## config.mk

```make
export PLATFORM = asap7
export DESIGN_NAME = slow_ctl
export DESIGN_NICKNAME = d
export VERILOG_FILES = /design/src/rtl/slow_ctl.sv
export SDC_FILE = /design/constraint.sdc
export NUM_CORES = 1
export LEC_CHECK = 0
export ABC_AREA = 0
export BUFFER_PORTS_ARGS = -buffer_cell BUFx2_ASAP7_75t_R
export CORE_MARGIN = 1
export CORE_UTILIZATION = 51
export CORNER = BC
export DETAILED_ROUTE_END_ITERATION = 12
export PLACE_DENSITY_LB_ADDON = 0.05
export SETUP_SLACK_MARGIN = 50.0
export SLEW_MARGIN = 20
export SYNTH_ARGS = -nofsm -noshare
export SYNTH_HDL_FRONTEND = slang
export SYNTH_SLANG_ARGS = --single-unit
```

## constraint.sdc

```tcl
# times in ps, capacitances in fF
create_clock -name CLK -period 259 [get_ports CLK]
set_clock_uncertainty 15 [all_clocks]
set_input_delay 12.95 -clock CLK [delete_from_list [all_inputs] [get_ports CLK]]
set_output_delay 12.95 -clock CLK [all_outputs]
set_load 1 [all_outputs]
```

## src/rtl/slow_ctl.sv

```systemverilog
// -----------------------------------------------------------------------------
// slow_ctl
//
// Slowdown request controller. Watches CPU bus cycles and peripheral chip
// selects and raises SlowReq while a slow-qualified peripheral is accessed.
// After the access ends, the request is held for SlowTimeout prescaler ticks.
// One tick lasts TICKDIV clock cycles.
//
// Parameters:
//   TICKDIV       CLK cycles per timeout tick (power of two, 2..256)
//
// Ports:
//   CLK           system clock; all logic runs on the rising edge
//   POR           synchronous active-high reset
//   BACT          CPU bus cycle active
//   IACKCS        interrupt-acknowledge cycle decoded
//   VIACS         VIA select
//   IWMCS         IWM select
//   SCCCS         SCC select
//   SCSICS        SCSI select
//   SndCS         sound buffer access
//   SlowIACK..SlowSnd  per-source slowdown enables
//   SlowClockGate gate-enable setting
//   SlowTimeout   hold-off length in ticks (sampled only at reload)
//   SlowReq       slowdown request to the clock switch (registered)
//   SlowGate      SlowReq && SlowClockGate (registered, aligned with SlowReq)
//   SlowCnt       current hold-off count (debug)
// -----------------------------------------------------------------------------
module slow_ctl #(
    parameter int TICKDIV = 64
) (
    input  logic       CLK,
    input  logic       POR,
    input  logic       BACT,
    input  logic       IACKCS,
    input  logic       VIACS,
    input  logic       IWMCS,
    input  logic       SCCCS,
    input  logic       SCSICS,
    input  logic       SndCS,
    input  logic       SlowIACK,
    input  logic       SlowVIA,
    input  logic       SlowIWM,
    input  logic       SlowSCC,
    input  logic       SlowSCSI,
    input  logic       SlowSnd,
    input  logic       SlowClockGate,
    input  logic [3:0] SlowTimeout,
    output logic       SlowReq,
    output logic       SlowGate,
    output logic [3:0] SlowCnt
);

    localparam int PW = (TICKDIV > 2) ? $clog2(TICKDIV) : 1;

    localparam logic [1:0] ST_IDLE   = 2'd0;
    localparam logic [1:0] ST_ACCESS = 2'd1;
    localparam logic [1:0] ST_HOLD   = 2'd2;

    logic [1:0]    state_q;
    logic [1:0]    state_d;
    logic [3:0]    cnt_q;
    logic [3:0]    cnt_d;
    logic [PW-1:0] presc_q;
    logic [PW-1:0] presc_d;
    logic          bactr_q;
    logic          req_q;
    logic          gate_q;

    logic          hit_s;
    logic          access_end_s;
    logic          tick_s;
    logic          hold_entry_s;
    logic          req_d_s;

    // Decode a slow-qualified access; only meaningful while a bus cycle is active.
    always_comb begin
        hit_s = BACT && ((IACKCS && SlowIACK) ||
                         (VIACS  && SlowVIA)  ||
                         (IWMCS  && SlowIWM)  ||
                         (SCCCS  && SlowSCC)  ||
                         (SCSICS && SlowSCSI) ||
                         (SndCS  && SlowSnd));
        access_end_s = !BACT && bactr_q;
        // TICKDIV is a power of two, so the wrap point is the all-ones value.
        tick_s = (presc_q == {PW{1'b1}});
    end

    // Next-state and hold-off count logic.
    always_comb begin
        state_d = state_q;
        cnt_d   = cnt_q;
        case (state_q)
            ST_IDLE: begin
                if (hit_s) begin
                    state_d = ST_ACCESS;
                end else begin
                    state_d = ST_IDLE;
                end
            end
            ST_ACCESS: begin
                // Enables are not re-checked here: only the bus cycle end exits.
                if (access_end_s) begin
                    cnt_d = SlowTimeout;
                    if (SlowTimeout == 4'd0) begin
                        state_d = ST_IDLE;
                    end else begin
                        state_d = ST_HOLD;
                    end
                end else begin
                    state_d = ST_ACCESS;
                end
            end
            ST_HOLD: begin
                // A new slow hit takes priority over a coincident tick.
                if (hit_s) begin
                    state_d = ST_ACCESS;
                end else if (tick_s && (cnt_q != 4'd0)) begin
                    cnt_d = cnt_q - 4'd1;
                    if (cnt_q == 4'd1) begin
                        state_d = ST_IDLE;
                    end else begin
                        state_d = ST_HOLD;
                    end
                end else if (cnt_q == 4'd0) begin
                    // Unreachable in normal operation; never sit in HOLD with nothing to drain.
                    state_d = ST_IDLE;
                end else begin
                    state_d = ST_HOLD;
                end
            end
            default: begin
                state_d = ST_IDLE;
                cnt_d   = 4'd0;
            end
        endcase
    end

    // Prescaler restarts on HOLD entry so the first drain tick is a full period away.
    always_comb begin
        hold_entry_s = (state_q == ST_ACCESS) && (state_d == ST_HOLD);
        if (hold_entry_s) begin
            presc_d = {PW{1'b0}};
        end else begin
            presc_d = presc_q + PW'(1);
        end
        req_d_s = (state_d != ST_IDLE);
    end

    // State, counters and registered outputs.
    always_ff @(posedge CLK) begin
        if (POR) begin
            state_q <= ST_IDLE;
            cnt_q   <= 4'd0;
            presc_q <= {PW{1'b0}};
            bactr_q <= 1'b0;
            req_q   <= 1'b0;
            gate_q  <= 1'b0;
        end else begin
            state_q <= state_d;
            cnt_q   <= cnt_d;
            presc_q <= presc_d;
            bactr_q <= BACT;
            req_q   <= req_d_s;
            gate_q  <= req_d_s && SlowClockGate;
        end
    end

    assign SlowReq  = req_q;
    assign SlowGate = gate_q;
    assign SlowCnt  = cnt_q;

endmodule

```

; Word level (Yosys, flattened, before mapping)
; Cells that the tools add are included.
[word_totals]
reg_bits = 15
in_bits = 20
output_inout_bits = 6
wordCells = 53
[classes]
add_sub_neg = 2
eq_ne = 8
mux = 12
bitwise = 1
reduce_logical = 24
[op_table]
columns = op, n
row1 = 2-bit two-way mux, 6
row2 = 4-bit two-way mux, 3
row3 = 4-bit one-hot mux with 3 select lines, 1
row4 = 1-bit logical AND, 11
row5 = 4-bit zero test, 2
row6 = "6-bit by 1-bit adder with 6-bit output, second input constant", 1
row7 = "6-bit equality test, second input constant", 1
row8 = "2-bit != test, second input constant", 3
row9 = 2-bit one-hot mux with 3 select lines, 1
row10 = 1-bit logical OR, 5
row11 = "2-bit equality test, second input constant", 2
row12 = "4-bit by 1-bit equality test with 1-bit output, second input constant", 1
row13 = 4-bit AND reduction, 1
row14 = 4-bit nonzero test, 1
row15 = "4-bit by 1-bit subtractor with 4-bit output, second input constant", 1
row16 = "2-bit by 1-bit equality test with 1-bit output, second input constant", 1
row17 = 2-bit zero test, 1
row18 = 2-bit nonzero test, 1
row19 = 2-bit OR reduction, 1
row20 = 1-bit zero test, 1
row21 = 1-bit two-way mux, 1
row22 = 1-bit inverter, 1

; Longest topological paths before layout
; Gate-level depths: netlist of run 1.
[logic_depth]
depth_word = 12
mapped_depth = 7
ltp_nobuf = 5

; Worst setup path after synthesis of run 1
; Ideal clock, no wire load.
[synth_path]
kind = flip-flop to flip-flop
start = reg presc_q[0]
end = reg cnt_q[3] (netlist: SlowCnt[3])
setup_ps = 15.2
arrival_ps = 182.1
path_slack_ps = 46.7
path_stages_with_launch = 7
path_buffers = 1
cell_sequence = DFFHQNx1 -> OR5x1 -> OR4x1 -> AO221x1 -> BUFx6f -> NAND2x1 -> AND3x2
[synth_via]
elab_chain_cells = 4
[synth_rtl]
columns = item, line
row1 = start: declaration, 64  ; logic [PW-1:0] presc_q;
row2 = start signal: assignment, 155  ; presc_q <= {PW{1'b0}};
row3 = start signal: assignment, 162  ; presc_q <= presc_d;
row4 = 6-bit equality test, 86  ; tick_s = (presc_q == {PW{1'b1}});
row5 = 1-bit logical AND, 118  ; end else if (tick_s && (cnt_q != 4'd0)) begin
row6 = 2-bit != test (no line), -
row7 = 4-bit AND reduction (no line), -
row8 = end signal: assignment, 161  ; cnt_q <= cnt_d;
row9 = end: declaration, 62  ; logic [3:0] cnt_q;
; Every way passes these cells.
; A chain may end at the register's enable or synchronous reset.

; Final worst setup path of run 1
[layout_path]
start = reg presc_q[3]
end = reg cnt_q[2] (netlist: SlowCnt[2])
; The elaborated chain is that of the path after synthesis.

==> run summary, run 1 <==
# IOs: 26
Initial Util: 53.0%
post-synthesis cell count: 81
number of global-route vias before repair: 921
worst relative slew slack: 85.3%
most frequent cell after synthesis: DFFHQNx1
Synthesis Warnings: 1
row cnt: 17
Worst-path clk slew: 21 ps
Max clock buf depth: 2
largest area contributor in the netlist: DFFHQNx1
Worst setup SP type: flop
gr ovfl total: 0
ANT cells: 0
die area: 45.0 um2
VDD IR max: 7.35 mV
sequential share of the synthesized area: 38.7%
Hold Path Class: in -> reg
Clock Sinks: 15
share of the synthesized area in the top cell type: 38.7%
kind of critical path: reg -> reg
core area: 21.3 um2
Top Family by Delay on Critical Path: simple AND/OR/NAND/NOR gates
final instance area: 15.6 um2
number of max-cap violations: 0
WP buf/inv: 0
clock root cell: BUFx2
#FFs+latches synth: 15
area growth from synthesis to layout: 37.8%
Post-Syn Nets: 101
Synth area leaders: DFFHQNx1 39%, AO221x1 6.5%, AND2x2 5.4%, NAND2x1 4.6%, AND3x2 3.6%
Top FF cell, synth: DFFHQNx1
Die Y: 6.71 um
worst-path cell chain: OR5x1 -> OR4x1 -> AO221x2 -> NAND2x1 -> AND3x2
M2 Routed Length: 68 um
unrepaired setup endpoints after global routing: no
CP peak stage delay: 44 ps
drt initial violations: 64
Register Area: 4.37 um2
post-detail-place hpwl: 152 um
share of cells above drive strength 1: 53.2%
Power Density: 14800 mW/mm2
CTS tree: built
CP Data Arrival Time: 217 ps
Achievable Freq: 4.84 GHz
Post-Syn Area: 11.3 um2
mean area per synthesized cell: 0.140 um2
Die W: 6.71 um
final wirelength: 190 um
fillers: 110
Final Max Tran Viols: 0
minimum clock period: 206 ps
Slowest-stage cell, CP: OR5x1
crit path capture type: flop
htree depth: 1
largest net degree at the start of global routing: 10
Placed Area: 13.9 um2
routed wl M3: 84 um
Multi-input gate area: 6.37 um2
WL/cell: 1.20 um
number of vias per cell: 5.46
nets: 145
via count: 862
first-pass iteration count of the detailed router: 3
crit-path max FO: 8
antenna viol nets, final: 0
Yosys cell types: 27
GPL Wtd Cong: 0.502
dpl cells: 138
M4 routed WL: 28 um
LEAKAGE: 9.01 nW
post-route clock period utilization: 79.7%
Finished Layout Cells: 158
Worst Max-Slew Pin Slew: 46.9 ps
Worst-Skew Late Latency: 32 ps
Sum Neg Setup Slack: 0 ps
first-pass GRT wire length: 347 um
Setup-failing EPs final: 0
I/O Buffers: 25
total CTS buffers: 3
run status: completed
Final Hold Vio Count: 0
most frequent cells after synthesis: 15 x DFFHQNx1, 8 x INVx1, 7 x AND2x2
share of synthesized registers carrying an async set or reset: 0%
Worst EP required: 269 ps
Residual DRC: 0
GRT Total Usage: 6.14%
flip-flops by register name (all words and copies together), names as in the netlist:
| register | flops |
|---|---|
| SlowGate | 1 |
| presc_q | 6 |
| bactr_q | 1 |
| SlowCnt | 4 |
| state_q | 2 |
| SlowReq | 1 |
cells by family after synthesis:
logic type                after synthesis  share of synthesized area, %
AOI/OAI and AO/OA                      16                          19.2
xor gates and xnor gates                4                          5.68
buffers and inverters                  10                          5.03
DFF                                    15                          38.7
and+or+nand+nor                        36                          31.4
worst paths after layout:
path,startpoint,to,slack (ps),cells past startpoint
setup / recovery,presc_q[3],SlowCnt[2],53,5
hold / removal,BACT,bactr_q,4,4
setup reg to reg,presc_q[3],SlowCnt[2],53,5
hold reg to reg,presc_q[4],presc_q[4],31,2
power breakdown:
part	internal (mW)	leakage (nW)	switching, mW
clock	0.0416	0.359	0.0298
sequential	0.0949	2.44	0.00683
combinational	0.0350	6.21	0.0220
total	0.172	9.01	0.0587
worst register-to-register path: cells and delay by family, from the launching register on:
| kind | cells | stage delay, ps |
|---|---|---|
| AND/OR/NAND/NOR | 4 | 107 |
| AO/OA/AOI/OAI | 1 | 34 |
| flip-flops | 1 | 44 |
placed cells by master (no fill, tap or decap), types with 2 or more instances in the layout:
cell type / Yosys / layout
NAND2x1: 6 / 6
XNOR2x2: 2 / 2
OR4x1: 2 / 2
AND4x1: 2 / 2
BUFx2: 1 / 41
NAND3x1: 2 / 2
AND2x2: 7 / 7
BUFx3: 0 / 3
INVx1: 8 / 8
AO221x1: 5 / 4
NOR2x1: 3 / 3
DFFHQNx1: 15 / 15
AOI21x1: 2 / 2
AND3x1: 4 / 4
OR2x2: 2 / 2
OR5x1: 2 / 2
AO22x1: 3 / 3
AND3x2: 4 / 4
XOR2x2: 2 / 2
per-stage QoR:
stage	setup slack [ps]	util, %	hold slack (ps)	total power [mW]
5_1_grt	50.1	73.1	3.36	0.237
3_5_place_dp	38.0	65.2	10.3	0.156
3_3_place_gp	41.0	65.2	9.97	0.155
2_1_floorplan	48.4	-	-7.32	0.144
6_report	52.5	73.1	3.82	0.230
4_1_cts	50.5	72.6	3.06	0.231
layout make-up:
type	count	share of cell area, %
Inverter	8	2.25
Multi-Input combinational cell	56	40.9
Timing Repair Buffer	41	19.5
Tap cell	34	6.37
Clock buffer	4	2.90
Sequential cell	15	28.1
per-layer routing:
metal	vias to the layer above	share of wire, %	global-route usage [%]
M7	-	0	0
M6	0	0	0
M5	0	4.2	2.89
M4	11	15	4.28
M3	47	44	11.7
M2	428	36	11.5
M1	376	-	-
what timing repair did:
action                                  CTS  global route
resized for setup                         1             0
setup buffers                             2             1
endpoints found under the setup margin    4             4
pin swaps                                 0             0
hold endpoints to repair                 15             0
hold buffers                             13             0
cloned                                    0             0
Note: power is estimated with default switching activity, not from simulation.
==> run 2, diff against run 1 <==
--- a/config.mk
+++ b/config.mk
@@ -8,7 +8,7 @@
 export ABC_AREA = 0
 export BUFFER_PORTS_ARGS = -buffer_cell BUFx2_ASAP7_75t_R
 export CORE_MARGIN = 1
-export CORE_UTILIZATION = 51
+export CORE_UTILIZATION = 46
 export CORNER = BC
 export DETAILED_ROUTE_END_ITERATION = 12
 export PLACE_DENSITY_LB_ADDON = 0.05
==> constraint.sdc (replaced) <==
# times in ps, capacitances in fF
create_clock -name CLK -period 180 [get_ports CLK]
set_clock_uncertainty 15 [all_clocks]
set_input_delay 9 -clock CLK [delete_from_list [all_inputs] [get_ports CLK]]
set_output_delay 9 -clock CLK [all_outputs]
set_load 1 [all_outputs]
==> run summary, run 2 (synthesis gave the netlist of run 1 again) <==
run status: finished with violations
failing checks: setup timing
clock group share of total power: 28.5%
I/O Buffers: 25
number of vias per cell: 5.34
number of max-cap violations: 0
Top Layer Used: M5
# IOs: 26
Setup-failing EPs final: 4
crit-path max FO: 8
gr ovfl total: 0
area growth from synthesis to layout: 65.0%
Worst-Skew Late Latency: 32 ps
GRT Total Usage: 6.87%
Final Hold Vio Count: 0
Setup WS post-layout: -10.3 ps
final core occ: 78.1%
M2 Routed Length: 93 um
antenna viol nets, final: 0
core area: 23.9 um2
Power Density: 19400 mW/mm2
kind of critical path: reg -> reg
Hold Path Class: in -> reg
ANT cells: 0
Die Y: 6.96 um
nets: 173
row cnt: 18
post-route clock period utilization: 106%
Sum Neg Setup Slack: -38.8 ps
worst relative slew slack: 89.7%
minimum clock period: 190 ps
largest net degree at the start of global routing: 10
Initial Util: 47.3%
final wirelength: 247 um
Die W: 6.96 um
Achievable Freq: 5.25 GHz
fillers: 126
CP Data Arrival Time: 207 ps
via count: 1003
max reg flops: 6
Sequential Power Share: 39.1%
crit path capture type: flop
Clock Sinks: 15
die area: 48.4 um2
Worst setup SP type: flop
WL/cell: 1.31 um
share of cells above drive strength 1: 65.1%
drt initial violations: 7
Final Max Tran Viols: 0
first-pass GRT wire length: 425 um
routed wl M3: 119 um
Worst-path clk slew: 21 ps
Residual DRC: 0
CTS tree: built
Sw Share: 25.5%
clock root cell: BUFx2
htree depth: 1
M4 routed WL: 21 um
post-detail-place hpwl: 174 um
Worst EP required: 197 ps
Psw: 92.0 uW
Worst Max-Slew Pin Slew: 33.1 ps
VDD IR max: 8.37 mV
total CTS buffers: 3
combinational share of power: 32.5%
LEAKAGE: 13.7 nW
unrepaired setup endpoints after global routing: yes
Most flops, register: presc_q
Max clock buf depth: 2
GPL Wtd Cong: 0.510
most frequent cells in the layout: 37 x BUFx2, 28 x BUFx3, 15 x DFFHQNx1
first-pass iteration count of the detailed router: 4
commonest non-fill, non-tap cell in the layout: BUFx2
P_int: 269 uW
number of global-route vias before repair: 1064
## run 2: cell types whose count changed in the layout (fill, tap and decap cells not counted), sizes merged
cell	change
BUF	+28
## run 2: metal layers
metal | track usage, % | vias to the layer above
M1 | - | 432
M3 | 13.8 | 39
M4 | 3.23 | 10
M6 | 0 | 0
M5 | 3.91 | 0
M7 | 0 | -
M2 | 12.8 | 522
## run 2: final cells by class
| type | count | area (um2) | area share, % |
|---|---|---|---|
| multi-input cells | 56 | 6.37 | 34.2 |
| repair buffers | 69 | 5.95 | 31.9 |
| flip-flops and latches | 15 | 4.37 | 23.5 |
| well taps | 36 | 1.05 | 5.63 |
| clock buffers | 4 | 0.452 | 2.42 |
| inverters | 8 | 0.452 | 2.42 |
## run 2: critical path: stages (launching register included)
cell and delay, ps:
DFFHQNx1 40, OR5x1 37, OR4x1 24, AO221x2 34, AO221x1 25, AND3x2 13
## run 2: repair_timing
item,CTS,global route
setup buffers,14,2
resized for setup,17,3
hold endpoints to repair,15,0
hold buffers,13,0
pin swaps,15,9
endpoints found under the setup margin,18,18
## run 2: path summary, 6_finish.rpt
path / startpoint / end / slack [ps] / cells after the start
hold / removal: SlowTimeout[2] / SlowCnt[2] / 2 / 4
hold reg to reg: presc_q[0] / presc_q[0] / 40 / 2
setup / recovery: presc_q[2] / SlowCnt[1] / -10 / 5
setup reg to reg: presc_q[2] / SlowCnt[1] / -10 / 5
## run 2: power groups by stage
stage	clock network (mW)	registers (mW)	logic, mW
2_1_floorplan	0	0.150	0.0574
6_report	0.103	0.141	0.117
4_1_cts	0.104	0.141	0.113
3_5_place_dp	0	0.146	0.0906
3_3_place_gp	0	0.146	0.0899
5_1_grt	0.107	0.141	0.122
## run 2: through the flow
step                power (mW)  hold slack [ps]  instances  area (um2)  worst slack, ps
floorplan                0.208            -11.3         81        11.3            -30.3
global placement         0.236             5.87        155        15.3            -21.9
detailed placement       0.236             6.21        155        15.3            -24.1
CTS                      0.358            0.400        186        18.3            -8.96
global route             0.370            0.885        188        18.6            -13.0
finish                   0.361             1.79        188        18.6            -10.3
==> run 3, diff against run 2 <==
--- a/config.mk
+++ b/config.mk
@@ -11,9 +11,11 @@
 export CORE_UTILIZATION = 46
 export CORNER = BC
 export DETAILED_ROUTE_END_ITERATION = 12
+export HOLD_SLACK_MARGIN = 8.0
 export PLACE_DENSITY_LB_ADDON = 0.05
 export SETUP_SLACK_MARGIN = 50.0
 export SLEW_MARGIN = 20
 export SYNTH_ARGS = -nofsm -noshare
 export SYNTH_HDL_FRONTEND = slang
 export SYNTH_SLANG_ARGS = --single-unit
+export TNS_END_PERCENT = 20
==> run summary, run 3 (synthesis gave the netlist of run 1 again) <==
Psw: 90.3 uW
Sequential Power Share: 40.6%
minimum clock period: 191 ps
nets: 163
Min-Delay Path Depth: 5
post-route clock period utilization: 106%
Clock Sinks: 15
dpl cells: 155
core area: 23.9 um2
VDD IR max: 7.94 mV
Worst EP required: 191 ps
first-pass GRT wire length: 411 um
CP Data Arrival Time: 202 ps
post-detail-place hpwl: 183 um
antenna viol nets, final: 0
Initial Util: 47.3%
clock root cell: BUFx2
Hold Path Class: in -> reg
share of cells above drive strength 1: 62.7%
r2r startpoint: presc_q[3]
Finished Layout Cells: 178
Setup WS post-layout: -10.8 ps
Worst Hold End: bactr_q
total CTS buffers: 3
ANT cells: 0
commonest non-fill, non-tap cell in the layout: BUFx2
P_int: 257 uW
htree depth: 1
run status: finished with violations
final instance area: 17.2 um2
Residual DRC: 0
die area: 48.4 um2
Setup-failing EPs final: 4
drt initial violations: 25
crit path capture type: flop
unrepaired setup endpoints after global routing: yes
I/O Buffers: 25
Most flops, register: presc_q
Final Max Tran Viols: 0
Die W: 6.96 um
dpl ws: -24.9 ps
number of vias per cell: 5.52
reg-to-reg slack, setup: -11 ps
Achievable Freq: 5.24 GHz
kind of critical path: reg -> reg
crit-path max FO: 8
CTS tree: built
Reg-to-Reg End: SlowCnt[0]
final wirelength: 235 um
Register Area: 4.39 um2
most frequent cells in the layout: 43 x BUFx2, 19 x BUFx3, 14 x DFFHQNx1
Worst setup SP type: flop
Sum Neg Setup Slack: -40.3 ps
via count: 983
area growth from synthesis to layout: 52.6%
GRT Total Usage: 6.65%
R2R depth: 5
largest net degree at the start of global routing: 10
combinational share of power: 29.6%
gr ovfl total: 0
Final Hold Vio Count: 0
Multi-input gate area: 6.37 um2
Power Density: 20200 mW/mm2
clock group share of total power: 29.8%
Hold Crit Start: BACT
GPL Wtd Cong: 0.519
number of global-route vias before repair: 1009
Max clock buf depth: 2
Worst Max-Slew Pin Slew: 33.5 ps
row cnt: 18
LEAKAGE: 10.9 nW
number of max-cap violations: 0
failing checks: setup timing
Sw Share: 26.0%
Placed Area: 15.3 um2
fillers: 127
WL/cell: 1.32 um
worst relative slew slack: 89.5%
total power: 348 uW
# IOs: 26
max reg flops: 6
Worst-Skew Late Latency: 32 ps
Worst-path clk slew: 21 ps
Die Y: 6.96 um
first-pass iteration count of the detailed router: 2
run 3: cell count changes in the layout (fill, tap and decap cells not counted):
cell,delta
INVx3,-2
BUFx3,-9
DFFHQNx1,-1
INVx1,+1
DFFHQNx2,+1
INVx2,+1
BUFx6f,-7
BUFx2,+6
run 3: worst max path at each step:
stage	startpoint	to
after floorplan	presc_q[1]	SlowCnt[3]
after detailed placement	presc_q[3]	SlowCnt[0]
after global placement	presc_q[3]	SlowCnt[0]
final	presc_q[3]	SlowCnt[0]
after CTS	presc_q[3]	SlowCnt[1]
after global routing	presc_q[3]	SlowCnt[0]
run 3: per-stage QoR:
stage	utilization, %	hold WS [ps]
2_1_floorplan	-	-11.3
3_3_place_gp	63.9	5.86
3_5_place_dp	63.9	5.93
4_1_cts	71.7	11.3
5_1_grt	72.2	11.8
6_report	72.2	11.6
run 3: power groups by stage:
stage / Combinational (mW) / Sequential, mW / Clock, mW
2_1_floorplan: 0.0574 / 0.150 / 0
5_1_grt: 0.107 / 0.142 / 0.108
4_1_cts: 0.100 / 0.141 / 0.104
6_report: 0.103 / 0.141 / 0.104
3_5_place_dp: 0.0908 / 0.146 / 0
3_3_place_gp: 0.0899 / 0.146 / 0
run 3: worst max-delay path, stage by stage (launching register included):
cell,delay (ps)
DFFHQNx1,44
OR5x1,33
OR4x1,24
AO221x2,34
NAND2x1,12
AND3x2,21
run 3: layout make-up:
class | count | share of cell area (%)
well taps | 36 | 6.09
clock buffers | 4 | 2.62
repair buffers | 59 | 26.5
multi-input cells | 56 | 36.9
flip-flops and latches | 15 | 25.4
inverters | 8 | 2.37
run 3: metal layers:
layer | routed length [um] | global-route usage, %
M6 | 0 | 0
M4 | 24 | 3.49
M7 | 0 | 0
M3 | 117 | 13.5
M5 | 8 | 2.78
M2 | 84 | 12.8
run 3: timing repair:
action	4_1_cts	5_1_grt
resized for setup	2	8
pin swaps	9	11
setup buffers	0	0
hold endpoints to repair	15	0
endpoints found under the setup margin	18	18
hold buffers	19	0
